[config.mk]
export PLATFORM = ihp-sg13g2
export DESIGN_NAME = spi_slave_ctrl
export DESIGN_NICKNAME = d
export VERILOG_FILES = /design/src/rtl/spi_slave_ctrl.sv
export SDC_FILE = /design/constraint.sdc
export NUM_CORES = 1
export LEC_CHECK = 0
export BUFFER_PORTS_ARGS = -buffer_cell sg13g2_buf_2
export CORE_MARGIN = 20
export CORE_UTILIZATION = 40
export DETAILED_ROUTE_END_ITERATION = 12
export PLACE_DENSITY_LB_ADDON = 0.25
export SYNTH_ARGS = -nofsm -noshare
export SYNTH_HDL_FRONTEND = slang
export SYNTH_SLANG_ARGS = --single-unit
[constraint.sdc]
create_clock -name clk -period 2.5 [get_ports clk]
set_input_delay 0.125 -clock clk [delete_from_list [all_inputs] [get_ports clk]]
set_output_delay 0.125 -clock clk [all_outputs]
set_load 0.01 [all_outputs]
[src/rtl/spi_slave_ctrl.sv]
`default_nettype none
// ============================================================================
// Module      : spi_slave_ctrl
// Description : System-clocked SPI (mode 0) slave controller. Synchronises
//               SCLK/CS/MOSI into clk, decodes a command word
//               {addr[ADDR_WIDTH-1:0], rw} and performs single or burst
//               reads/writes on a single-port data memory.
// Ports       : clk, reset (async, active-high)
//               sclk_pin, cs_pin, mosi_pin  - SPI pins from the master
//               miso_pin, miso_en           - slave-out data and pad enable
//               mem_addr, mem_wdata, mem_wren, mem_rden, mem_rdata
//                                           - memory port (1-clk read latency)
//               busy                        - FSM is not idle
//               frame_words                 - words completed this frame (sat.)
// Revision    : 1.0 - initial release
// ============================================================================
module spi_slave_ctrl #(
    parameter int ADDR_WIDTH  = 7,
    parameter int DATA_WIDTH  = 8,
    parameter int BURST_EN    = 1,
    parameter int SYNC_STAGES = 2
) (
    input  logic                  clk,
    input  logic                  reset,
    input  logic                  sclk_pin,
    input  logic                  cs_pin,
    input  logic                  mosi_pin,
    output logic                  miso_pin,
    output logic                  miso_en,
    output logic [ADDR_WIDTH-1:0] mem_addr,
    output logic [DATA_WIDTH-1:0] mem_wdata,
    output logic                  mem_wren,
    output logic                  mem_rden,
    input  logic [DATA_WIDTH-1:0] mem_rdata,
    output logic                  busy,
    output logic [7:0]            frame_words
);

    // Input shift register must hold either a command word or a data word.
    localparam int c_SHIFT_W = (ADDR_WIDTH + 1 > DATA_WIDTH) ? ADDR_WIDTH + 1 : DATA_WIDTH;
    localparam int c_CNT_W   = $clog2(c_SHIFT_W + 1);
    localparam logic [c_CNT_W-1:0] c_CMD_LAST  = c_CNT_W'(ADDR_WIDTH);
    localparam logic [c_CNT_W-1:0] c_DATA_LAST = c_CNT_W'(DATA_WIDTH - 1);

    typedef enum logic [2:0] {
        S_IDLE   = 3'd0,
        S_CMD    = 3'd1,
        S_FETCH  = 3'd2,
        S_LOAD   = 3'd3,
        S_READ   = 3'd4,
        S_WRITE  = 3'd5,
        S_COMMIT = 3'd6,
        S_DONE   = 3'd7
    } state_t;

    state_t                 r_state;
    logic [SYNC_STAGES-1:0] r_sclk_sync;
    logic [SYNC_STAGES-1:0] r_cs_sync;
    logic [SYNC_STAGES-1:0] r_mosi_sync;
    logic                   r_sclk_d;
    logic [c_CNT_W-1:0]     r_bit_cnt;
    // The newest bit comes straight from mosi_s, so only c_SHIFT_W-1 bits
    // need to be stored between rises.
    logic [c_SHIFT_W-2:0]   r_shift_in;
    logic [DATA_WIDTH-1:0]  r_shift_out;
    logic                   r_miso;
    logic                   r_miso_en;
    logic [ADDR_WIDTH-1:0]  r_mem_addr;
    logic [DATA_WIDTH-1:0]  r_mem_wdata;
    logic                   r_mem_wren;
    logic                   r_mem_rden;
    logic                   r_busy;
    logic [7:0]             r_frame_words;

    logic                   w_sclk_s;
    logic                   w_cs_s;
    logic                   w_mosi_s;
    logic                   w_rise;
    logic                   w_fall;
    logic [c_SHIFT_W-1:0]   w_shift_next;
    logic [7:0]             w_fw_inc;

    assign w_sclk_s     = r_sclk_sync[SYNC_STAGES-1];
    assign w_cs_s       = r_cs_sync[SYNC_STAGES-1];
    assign w_mosi_s     = r_mosi_sync[SYNC_STAGES-1];
    assign w_rise       = w_sclk_s & ~r_sclk_d;
    assign w_fall       = ~w_sclk_s & r_sclk_d;
    assign w_shift_next = {r_shift_in, w_mosi_s};
    assign w_fw_inc     = (r_frame_words == 8'hFF) ? r_frame_words : r_frame_words + 8'd1;

    always_ff @(posedge clk or posedge reset) begin
        if (reset) begin
            r_state       <= S_IDLE;
            r_sclk_sync   <= '0;
            r_cs_sync     <= '1;
            r_mosi_sync   <= '0;
            r_sclk_d      <= 1'b0;
            r_bit_cnt     <= '0;
            r_shift_in    <= '0;
            r_shift_out   <= '0;
            r_miso        <= 1'b0;
            r_miso_en     <= 1'b0;
            r_mem_addr    <= '0;
            r_mem_wdata   <= '0;
            r_mem_wren    <= 1'b0;
            r_mem_rden    <= 1'b0;
            r_busy        <= 1'b0;
            r_frame_words <= '0;
        end else begin
            r_sclk_sync <= {r_sclk_sync[SYNC_STAGES-2:0], sclk_pin};
            r_cs_sync   <= {r_cs_sync[SYNC_STAGES-2:0], cs_pin};
            r_mosi_sync <= {r_mosi_sync[SYNC_STAGES-2:0], mosi_pin};
            r_sclk_d    <= w_sclk_s;

            if (w_cs_s) begin
                // Deselect beats everything, including a word-complete rise
                // in the same clk, so a partial/racing write never commits.
                r_state       <= S_IDLE;
                r_miso_en     <= 1'b0;
                r_bit_cnt     <= '0;
                r_frame_words <= '0;
                r_mem_wren    <= 1'b0;
                r_mem_rden    <= 1'b0;
                r_busy        <= 1'b0;
            end else begin
                case (r_state)
                    S_IDLE: begin
                        r_state   <= S_CMD;
                        r_bit_cnt <= '0;
                        r_busy    <= 1'b1;
                    end

                    S_CMD: begin
                        if (w_rise) begin
                            r_shift_in <= w_shift_next[c_SHIFT_W-2:0];
                            if (r_bit_cnt == c_CMD_LAST) begin
                                r_bit_cnt  <= '0;
                                r_mem_addr <= w_shift_next[ADDR_WIDTH:1];
                                if (w_shift_next[0]) begin
                                    r_mem_rden <= 1'b1;
                                    r_state    <= S_FETCH;
                                end else begin
                                    r_state    <= S_WRITE;
                                end
                            end else begin
                                r_bit_cnt <= r_bit_cnt + c_CNT_W'(1);
                            end
                        end
                    end

                    S_FETCH: begin
                        // mem_rden was raised on entry; drop it after one clk.
                        r_mem_rden <= 1'b0;
                        r_state    <= S_LOAD;
                    end

                    S_LOAD: begin
                        r_shift_out <= mem_rdata;
                        r_miso      <= mem_rdata[DATA_WIDTH-1];
                        r_miso_en   <= 1'b1;
                        r_state     <= S_READ;
                    end

                    S_READ: begin
                        if (w_rise) begin
                            if (r_bit_cnt == c_DATA_LAST) begin
                                r_bit_cnt     <= '0;
                                r_frame_words <= w_fw_inc;
                                if (BURST_EN != 0) begin
                                    r_mem_addr <= r_mem_addr + ADDR_WIDTH'(1);
                                    r_mem_rden <= 1'b1;
                                    r_state    <= S_FETCH;
                                end else begin
                                    r_miso_en  <= 1'b0;
                                    r_state    <= S_DONE;
                                end
                            end else begin
                                r_bit_cnt <= r_bit_cnt + c_CNT_W'(1);
                            end
                        end else if (w_fall && (r_bit_cnt != '0)) begin
                            // The fall trailing the previous word's last rise
                            // arrives with bit_cnt == 0 and must not shift the
                            // freshly loaded MSB away.
                            r_shift_out <= {r_shift_out[DATA_WIDTH-2:0], 1'b0};
                            r_miso      <= r_shift_out[DATA_WIDTH-2];
                        end
                    end

                    S_WRITE: begin
                        if (w_rise) begin
                            r_shift_in <= w_shift_next[c_SHIFT_W-2:0];
                            if (r_bit_cnt == c_DATA_LAST) begin
                                r_bit_cnt   <= '0;
                                r_mem_wdata <= w_shift_next[DATA_WIDTH-1:0];
                                r_mem_wren  <= 1'b1;
                                r_state     <= S_COMMIT;
                            end else begin
                                r_bit_cnt <= r_bit_cnt + c_CNT_W'(1);
                            end
                        end
                    end

                    S_COMMIT: begin
                        // mem_wren is high during this clk with the current
                        // address/data; the address steps only afterwards.
                        r_mem_wren    <= 1'b0;
                        r_frame_words <= w_fw_inc;
                        if (BURST_EN != 0) begin
                            r_mem_addr <= r_mem_addr + ADDR_WIDTH'(1);
                            r_state    <= S_WRITE;
                        end else begin
                            r_state    <= S_DONE;
                        end
                    end

                    S_DONE: begin
                        r_miso_en <= 1'b0;
                    end

                    default: begin
                        r_state <= S_IDLE;
                    end
                endcase
            end
        end
    end

    assign miso_pin    = r_miso;
    assign miso_en     = r_miso_en;
    assign mem_addr    = r_mem_addr;
    assign mem_wdata   = r_mem_wdata;
    assign mem_wren    = r_mem_wren;
    assign mem_rden    = r_mem_rden;
    assign busy        = r_busy;
    assign frame_words = r_frame_words;

endmodule
`default_nettype wire

# Word-level counts from Yosys, hierarchy flattened
# Cells that the tools add are included.
totals:
  regBits: 56
  output_inout_bits: 28
classes:
  n_addsub: 3
  n_eq_ne: 23
  muxes: 42
  bitwise: 5
  reduce_logical: 23
ops:
  columns: ["cell", "count"]
  rows:
  - ["7-bit two-way mux", 6]
  - ["8-bit two-way mux", 4]
  - ["3-bit two-way mux", 8]
  - ["3-bit != test (second input constant)", 7]
  - ["3-bit one-hot mux with 7 select lines", 1]
  - ["7-bit one-hot mux with 3 select lines", 1]
  - ["8-bit one-hot mux with 2 select lines", 1]
  - ["3-bit nonzero test", 5]
  - ["7-bit one-hot mux with 2 select lines", 1]
  - ["3-bit equality test (second input constant)", 4]
  - ["1-bit two-way mux", 12]
  - ["4-bit two-way mux", 3]
  - ["2-bit != test (second input constant)", 6]
  - ["6-bit AND reduction", 2]
  - ["3-bit AND reduction", 3]
  - ["8-bit by 1-bit adder with 8-bit output (second input constant)", 1]
  - ["8-bit equality test (second input constant)", 1]
  - ["4-bit one-hot mux with 2 select lines", 1]
  - ["4-bit AND reduction", 2]
  - ["4-bit nonzero test", 2]
  - ["8-bit nonzero test", 1]
  - ["7-bit by 1-bit adder with 7-bit output (second input constant)", 1]
  - ["7-bit AND reduction", 1]
  - ["3-bit by 2-bit equality test with 1-bit output (second input constant)", 2]
  - ["14 further kinds", 20]

# Depth between registers and ports, before layout
# Gate-level depths: netlist of run 1.
depth:
  word_depth: 6
  depth_mapped: 7
  mapped_depth_nobuf: 5

# Worst setup path before layout of run 1
# OpenSTA, ideal clock, no wires.
synth_timing:
  path_type: "reg2reg"
  start: "register r_bit_cnt[0]"
  end: "register r_mem_addr[4] (netlist: mem_addr[4])"
  setup_ps: 124
  t_arrival_ps: 1078
  required_time_ps: 2376
  slack_ps: 1298
  stages_incl_launch_ff: 7
  path_buffers: 1
  period_less_slack_ps: 1202
  cell_sequence: "dfrbpq_1 nand3_1 or3_1 o21ai_1 and2_1 buf_8 a21oi_1"
synth_via:
  elab_chain_len: 3
  word_cells_on_any_way: 4
  cone_classes: "3 x eq/ne; 1 x reduce/logical"
synth_lines:
  columns: ["item", "line", "text"]
  rows:
  - ["start, declared", "61", "logic [c_CNT_W-1:0] r_bit_cnt;"]
  - ["start signal, assigned", "146", "r_bit_cnt <= r_bit_cnt + c_CNT_W'(1);"]
  - ["start signal, assigned", "178", "r_bit_cnt <= r_bit_cnt + c_CNT_W'(1);"]
  - ["start signal, assigned", "198", "r_bit_cnt <= r_bit_cnt + c_CNT_W'(1);"]
  - ["4-bit by 3-bit equality test with 1-bit output *", "136, 166", null]
  - ["2-bit != test (no line)", null, null]
  - ["6-bit AND reduction (no line) *", null, null]
  - ["end signal, assigned", "138", "r_mem_addr <= w_shift_next[ADDR_WIDTH:1];"]
  - ["end signal, assigned", "170", "r_mem_addr <= r_mem_addr + ADDR_WIDTH'(1);"]
  - ["end signal, assigned", "209", "r_mem_addr <= r_mem_addr + ADDR_WIDTH'(1);"]
  - ["end, declared", "68", "logic [ADDR_WIDTH-1:0] r_mem_addr;"]
# Mark *: on every way between the ends. The rest lies on a longest branch, timed or not.
# A chain may end at the register's enable or synchronous reset.

# Worst setup path in the final report of run 1
# Same ends and word-level chain as after synthesis.

==> results of run 1 <==
final cells by class:
cell class / instances / area (µm²)
Multi-Input combinational cell: 169 / 1833
Inverter: 15 / 81.65
Fill cell: 683 / 6140
Clock buffer: 9 / 130.6
Timing Repair Buffer: 62 / 553.4
Sequential cell: 56 / 2743
cells in the final DEF (no fill, tap or decap), types with 9 or more instances in the layout:
cell,synthesis,routed
a21oi_1,34,34
buf_1,7,17
buf_2,3,42
buf_4,0,9
dfrbpq_1,56,56
inv_1,15,15
mux2_1,30,30
nand3_1,12,12
nor2_1,20,20
o21ai_1,18,18
synthesized netlist by cell type, drive strengths merged (5+ instances only):
cell type,instances,area (µm²)
dfrbpq,56,2743
a21oi,34,308.4
mux2,30,544.3
nor2,20,145.2
o21ai,18,163.3
inv,15,81.65
nand3,12,108.9
buf,11,101.6
nand2,8,58.06
nor3,8,72.58
nand2b,6,54.43
or2,5,45.36
stage by stage:
step	setup slack, ns	instance area (µm²)	hold WS, ns	cells
global placement	1.091	5162	0.1844	299
global route	0.9060	5342	0.1475	311
floorplan	1.186	4759	0.1572	251
detailed placement	1.045	5162	0.1842	299
CTS	1.033	5342	0.1402	311
finish	1.050	5342	0.1508	311
how the worst min path moves through the flow:
stage	start	depth (start not counted)	slack, ns	endpoint
floorplan	mosi_pin	0	0.16	r_mosi_sync[0]
global placement	r_mosi_sync[0]	0	0.18	r_mosi_sync[1]
detailed placement	r_cs_sync[0]	0	0.18	r_cs_sync[1]
CTS	mem_rdata[0]	3	0.14	r_shift_out[0]
global route	mem_rdata[0]	3	0.15	r_shift_out[0]
finish	mem_rdata[0]	3	0.15	r_shift_out[0]
state kept, by name, indices dropped and copies added, names as in the netlist, 2 cells and up:
| name | cells |
|---|---|
| frame_words | 8 |
| mem_wdata | 8 |
| mem_addr | 7 |
| r_shift_in | 7 |
| r_shift_out | 7 |
| r_bit_cnt | 4 |
| r_state | 3 |
| r_cs_sync | 2 |
| r_mosi_sync | 2 |
| r_sclk_sync | 2 |
logic make-up after synthesis:
| logic type | Yosys count | share of synthesized area [%] |
|---|---|---|
| AO/OA/AOI/OAI | 58 | 11.47 |
| XOR/XNOR | 1 | 0.3050 |
| buffers and inverters | 26 | 3.851 |
| flip-flops | 56 | 57.65 |
| multiplexers | 30 | 11.44 |
| AND/OR/NAND/NOR | 80 | 15.29 |
critical path, stage by stage, from the launching register on:
cell and delay (ns):
dfrbpq_1 0.26, nand3_1 0.19, or3_1 0.23, o21ai_1 0.31, and2_1 0.26, a21oi_1 0.09
metal layers:
| metal | global-route usage [%] | up-vias | wire length [µm] |
|---|---|---|---|
| Metal5 | 0 | - | 0 |
| Metal4 | 0.1902 | 0 | 169 |
| Metal2 | 11.75 | 867 | 3967 |
| Metal3 | 8.832 | 30 | 3762 |
| Metal1 | - | 1051 | - |
power breakdown:
part           switching, mW  internal [mW]
combinational         0.0427         0.0488
sequential            0.0327           1.26
clock                  0.179          0.133
==> results.json, run 1 <==
{
  "taps": 0,
  "port_buffers": 40,
  "wire_per_inst_um": 25.40,
  "syn-cell-area_um2": 4759,
  "io_pins": 41,
  "coreArea_um2": 11480,
  "p_leak_nw": 407.1,
  "synthToLayoutAreaGrowth_pct": 12.24,
  "worst_pin_slew_ns": 0.4772,
  "grt-ovfl-total": 0,
  "r2r_cells": 5,
  "die_w_um": 149.1,
  "startpoint": "r_bit_cnt[0]",
  "die_area_um2": 22220,
  "synth_seq_area_share_pct": 57.65,
  "utilization_pct": 46.52,
  "antenna_left": 0,
  "finalClockSkew_ns": 0.004248,
  "wirelength_um": 7899,
  "grt_max_degree": 9,
  "grt_pass1_vias": 2070,
  "synth_cell_type_count": 26,
  "fin_tns_setup_ns": 0,
  "antenna_found_initial": 0,
  "cp-endpoint": "mem_addr[4]",
  "syn_nets": 264,
  "slew_viol_final": 0,
  "drt_first_pass_iters": 4,
  "num_rows": 28,
  "reg2reg_to": "mem_addr[4]",
  "diodes": 0,
  "hpwlAfterDp_um": 6005,
  "cts_tree": "built",
  "end_kind": "register",
  "synthCells": 251,
  "powerDensity_nw_per_um2": 317.3,
  "status": "completed",
  "cts_resized": 0,
  "grt_pass1_wl_um": 12620,
  "peakVddDrop_mv": 2.219,
  "worstPathArrival_ns": 1.56,
  "die_h_um": 149.1,
  "syn_avg_cell_area_um2": 18.96,
  "start_util_pct": 41.45,
  "grt_usage_pct": 5.107,
  "hp-class": "in2reg",
  "finalHoldViolations": 0,
  "root_buffer": "buf_4",
  "cap_violations": 0,
  "start_kind": "register",
  "layout-drive-gt1-share_pct": 16.40,
  "routabilityCongestion": 0.4917,
  "cp.required_ns": 2.61,
  "period_share_pct": 57.99,
  "cts_sinks": 56,
  "cts_setup_buffers": 0,
  "path_class": "reg2reg",
  "dr.first_iter.drc_count": 82,
  "setup_viol": 0,
  "fmax_mhz": 689.8,
  "finalPower_mw": 1.695,
  "drcViolationCount": 0,
  "synth_seq_cells": 56,
  "rsz0062_at_grt": "no",
  "worstReg2RegStart": "r_bit_cnt[0]",
  "regToRegSetupSlack_ns": 1.05,
  "drv_fanout": 0,
  "path_clk_slew_ns": 0.05,
  "final_nets": 326,
  "clock_latency_ns": 0.24,
  "viasPerCell": 6.264,
  "cts_max_path_buffers": 2,
  "worstPathMaxFanout": 8,
  "ctsHtreeMaxLevel": 3,
  "slew_headroom_pct": 80.97,
  "hold_buffers": 3,
  "post-route-min-period_ns": 1.450,
  "cts_buffers": 9,
  "dr_total_vias": 1948,
  "ys.flop_type": "dfrbpq_1",
  "yosysWarnings": 1
}
Note: power is estimated with default switching activity, not from simulation.
==> run 2: changes to the inputs <==
==> constraint.sdc (replaced) <==
create_clock -name clk -period 1.4 [get_ports clk]
set_input_delay 0.07 -clock clk [delete_from_list [all_inputs] [get_ports clk]]
set_output_delay 0.07 -clock clk [all_outputs]
set_load 0.01 [all_outputs]
==> results.json, run 2 (synthesis gave the netlist of run 1 again) <==
{
  "status": "completed",
  "powerDensity_nw_per_um2": 554.2,
  "metal4_usage_pct": 0,
  "cap_violations": 0,
  "cts_tree": "built",
  "peakVddDrop_mv": 4.299,
  "dr.first_iter.drc_count": 110,
  "die_h_um": 149.1,
  "path_clk_slew_ns": 0.05,
  "utilization_pct": 47.74,
  "fin_tns_setup_ns": 0,
  "reg2reg_to": "mem_addr[4]",
  "synthToLayoutAreaGrowth_pct": 15.17,
  "slew_viol_final": 0,
  "die_w_um": 149.1,
  "dp.cells": 309,
  "p_leak_nw": 400.6,
  "cp-endpoint": "mem_addr[4]",
  "worstReg2RegStart": "r_bit_cnt[0]",
  "path_class": "reg2reg",
  "grt_pass1_wl_um": 12970,
  "grt_max_degree": 9,
  "startpoint": "r_bit_cnt[0]",
  "root_buffer": "buf_4",
  "mostFrequentLayoutCells": "dfrbpq_1 (56), buf_2 (44), a21oi_1 (34)",
  "use_metal2_pct": 12.53,
  "slew_headroom_pct": 89.21,
  "clock_latency_ns": 0.24,
  "num_rows": 28,
  "cts_max_path_buffers": 2,
  "fin_area_um2": 5481,
  "final-seq-area_um2": 2743,
  "finalHoldViolations": 0,
  "drv_fanout": 0,
  "grt_usage_pct": 5.189,
  "wirelength_um": 8127,
  "layout-drive-gt1-share_pct": 18.32,
  "end_kind": "register",
  "routabilityCongestion": 0.4894,
  "coreArea_um2": 11480,
  "worstPathMaxFanout": 8,
  "die_area_um2": 22220,
  "fill_cells": 677,
  "viasPerCell": 6.255,
  "cp.required_ns": 1.51,
  "fmax_mhz": 787.0,
  "drcViolationCount": 0,
  "layout_commonest_cell": "dfrbpq_1",
  "rsz0062_at_grt": "no",
  "whs_ns": 0.09516,
  "dpl_cell_area_um2": 5276,
  "hp-class": "in2reg",
  "cts_buffers": 9,
  "setup_viol": 0,
  "stdcell_count": 322,
  "start_util_pct": 41.45,
  "grt_use_metal3_pct": 8.671,
  "top_usage_layer": "Metal2",
  "post-route-min-period_ns": 1.271,
  "drt_first_pass_iters": 4,
  "taps": 0,
  "worstPathArrival_ns": 1.38,
  "hold_depth": 3,
  "grt-ovfl-total": 0,
  "wire_per_inst_um": 25.24,
  "antenna_found_initial": 0,
  "finalClockSkew_ns": 0.005676,
  "r2r_cells": 7,
  "regToRegSetupSlack_ns": 0.13,
  "start_kind": "register",
  "period_share_pct": 90.76,
  "antenna_left": 0,
  "multi_input_area_um2": 1843,
  "port_buffers": 40,
  "diodes": 0,
  "hpwlAfterDp_um": 6112,
  "ctsHtreeMaxLevel": 3,
  "cts_sinks": 56,
  "final_nets": 337,
  "dr_total_vias": 2014,
  "grt_pass1_vias": 2087,
  "worst_pin_slew_ns": 0.2706,
  "io_pins": 41
}
[run 2: per-layer routing]
layer | up-vias | wire length [µm]
Metal1 | 1075 | -
Metal2 | 909 | 4098
Metal3 | 30 | 3904
Metal4 | 0 | 124
Metal5 | - | 0
[run 2: timing repair]
action                                  CTS  global route
endpoints found under the setup margin    0            13
hold endpoints to repair                  3             0
hold buffers                              3             0
gates resized for setup                   0             1
setup buffers                             0             1
[run 2: final cells by class]
cell class	instances	share of cell area, %
repair buffers	73	12.45
multi-input cells	169	33.63
clock buffers	9	2.383
flip-flops and latches	56	50.05
inverters	15	1.490
[run 2: where the power goes]
group	total, mW	switching (mW)	internal (mW)
clock network	0.558	0.321	0.237
registers	2.31	0.0587	2.25
logic	0.173	0.0790	0.0938
[run 2: critical path: stages, from the launching register on]
cell and delay (ns):
dfrbpq_1 0.27, nand3_1 0.11, buf_4 0.11, or3_1 0.20, o21ai_1 0.14, buf_1 0.16
a21oi_1 0.09, a21oi_1 0.07
[run 2: worst min path at each step]
stage | start | endpoint | slack (ns)
finish | mem_rdata[0] | r_shift_out[0] | 0.1
global route | mem_rdata[0] | r_shift_out[0] | 0.09
CTS | mem_rdata[0] | r_shift_out[0] | 0.08
detailed placement | sclk_pin | r_sclk_sync[0] | 0.16
global placement | sclk_pin | r_sclk_sync[0] | 0.16
floorplan | mosi_pin | r_mosi_sync[0] | 0.10
[run 2: through the flow]
stage               setup WS (ns)  power (mW)
floorplan                  0.1407       2.431
global placement           0.1379       2.501
detailed placement        0.06283       2.505
CTS                       0.05473       3.064
global route              0.02452       3.142
finish                     0.1294       3.038
==> run 3: changes to the inputs <==
--- a/config.mk
+++ b/config.mk
@@ -9,6 +9,7 @@
 export CORE_MARGIN = 20
 export CORE_UTILIZATION = 40
 export DETAILED_ROUTE_END_ITERATION = 12
+export MAX_ROUTING_LAYER = Metal4
 export PLACE_DENSITY_LB_ADDON = 0.25
 export SYNTH_ARGS = -nofsm -noshare
 export SYNTH_HDL_FRONTEND = slang
==> results.json, run 3 (synthesis gave the netlist of run 1 again) <==
{
  "grt_usage_pct": 7.221,
  "regToRegSetupSlack_ns": 0.13,
  "r2r_cells": 7,
  "hp-class": "in2reg",
  "routabilityCongestion": 0.6042,
  "antenna_left": 0,
  "status": "completed",
  "end_kind": "register",
  "min-delay-start": "mem_rdata[0]",
  "worstReg2RegStart": "r_bit_cnt[0]",
  "cp_top_family": "simple AND/OR/NAND/NOR gates",
  "grt_pass1_wl_um": 12970,
  "antenna_found_initial": 0,
  "wirelength_um": 8121,
  "mostFrequentLayoutCells": "dfrbpq_1 (56), buf_2 (44), a21oi_1 (34)",
  "die_area_um2": 22220,
  "cts_max_path_buffers": 2,
  "dr.first_iter.drc_count": 81,
  "fin_tns_setup_ns": 0,
  "cts_buffers": 9,
  "cts_tree": "built",
  "p_leak_nw": 400.6,
  "powerDensity_nw_per_um2": 554.5,
  "fmax_mhz": 785.2,
  "root_buffer": "buf_4",
  "slew_headroom_pct": 89.26,
  "grt_pass1_vias": 2097,
  "worst_pin_slew_ns": 0.2692,
  "cap_violations": 0,
  "drv_fanout": 0,
  "layout-drive-gt1-share_pct": 18.32,
  "grt-ovfl-total": 0,
  "viasPerCell": 6.224,
  "slowest_delay_ns": 0.27,
  "finalClockSkew_ns": 0.005509,
  "crit_buf_inv": 2,
  "wire_per_inst_um": 25.22,
  "die_h_um": 149.1,
  "port_buffers": 40,
  "dr_total_vias": 2004,
  "path_class": "reg2reg",
  "worstPathArrival_ns": 1.39,
  "die_w_um": 149.1,
  "finalPower_mw": 3.040,
  "start_util_pct": 41.45,
  "slew_viol_final": 0,
  "fill_cells": 677,
  "cp.required_ns": 1.52,
  "crit_top_cell": "a21oi_1",
  "start_kind": "register",
  "ctsHtreeMaxLevel": 3,
  "finalHoldViolations": 0,
  "startpoint": "r_bit_cnt[0]",
  "cts_sinks": 56,
  "path_cells": "nand3_1 -> buf_4 -> or3_1 -> o21ai_1 -> buf_1 -> a21oi_1 -> a21oi_1",
  "taps": 0,
  "drcViolationCount": 0,
  "grt_max_degree": 9,
  "rsz0062_at_grt": "no",
  "drt_first_pass_iters": 4,
  "cp-endpoint": "mem_addr[1]",
  "synthToLayoutAreaGrowth_pct": 15.17,
  "reg2reg_to": "mem_addr[1]",
  "path_clk_slew_ns": 0.05,
  "final_nets": 337,
  "coreArea_um2": 11480,
  "critPathSlowestCell": "dfrbpq_1",
  "diodes": 0,
  "layout_commonest_cell": "dfrbpq_1",
  "cp.depth": 7,
  "setup_viol": 0,
  "num_rows": 28,
  "peakVddDrop_mv": 4.298,
  "post-route-min-period_ns": 1.274,
  "period_share_pct": 90.97,
  "hpwlAfterDp_um": 6112,
  "clock_latency_ns": 0.24,
  "io_pins": 41,
  "worstPathMaxFanout": 8
}
run 3: timing repair:
item                                   in CTS  in global routing
endpoints found under the hold margin       3                  0
setup buffers                               0                  1
resized for setup                           0                  1
setup endpoints to repair                   0                 15
hold buffers                                3                  0
run 3: how the worst min path moves through the flow:
| stage | cells after the start | slack, ns | endpoint |
|---|---|---|---|
| floorplan | 0 | 0.10 | r_mosi_sync[0] |
| global placement | 1 | 0.16 | r_sclk_sync[0] |
| detailed placement | 1 | 0.16 | r_sclk_sync[0] |
| CTS | 3 | 0.08 | r_shift_out[0] |
| global route | 3 | 0.09 | r_shift_out[0] |
| finish | 3 | 0.1 | r_shift_out[0] |
run 3: worst register-to-register path: stages (launching register included):
cell      delay [ns]
dfrbpq_1        0.27
nand3_1         0.11
buf_4           0.11
or3_1           0.20
o21ai_1         0.14
buf_1           0.16
a21oi_1         0.09
a21oi_1         0.07
run 3: metrics by stage:
step	setup slack (ns)	util (%)	instance area [µm²]	cells	hold WS, ns
3_5_place_dp	0.06283	45.95	5276	309	0.1610
2_1_floorplan	0.1407	-	4759	251	0.1022
3_3_place_gp	0.1379	45.95	5276	309	0.1613
4_1_cts	0.05473	47.52	5456	321	0.08393
6_report	0.1264	47.74	5481	322	0.09519
5_1_grt	0.02070	47.74	5481	322	0.08725
run 3: cell type report:
| class | instances | area [µm²] | area share (%) |
|---|---|---|---|
| Sequential cell | 56 | 2743 | 50.05 |
| Multi-Input combinational cell | 169 | 1843 | 33.63 |
| Timing Repair Buffer | 73 | 682.2 | 12.45 |
| Clock buffer | 9 | 130.6 | 2.383 |
| Inverter | 15 | 81.65 | 1.490 |
run 3: routing by layer:
metal | GRT usage, % | vias to the layer above | wire length, µm
Metal1 | - | 1076 | -
Metal4 | 0 | 0 | 135
Metal5 | - | - | 0
Metal3 | 8.735 | 20 | 3922
Metal2 | 12.44 | 908 | 4064
run 3: where the power goes:
part / internal (mW) / switching [mW] / total (mW)
combinational: 0.0938 / 0.0792 / 0.173
sequential: 2.25 / 0.0588 / 2.31
clock: 0.237 / 0.323 / 0.560
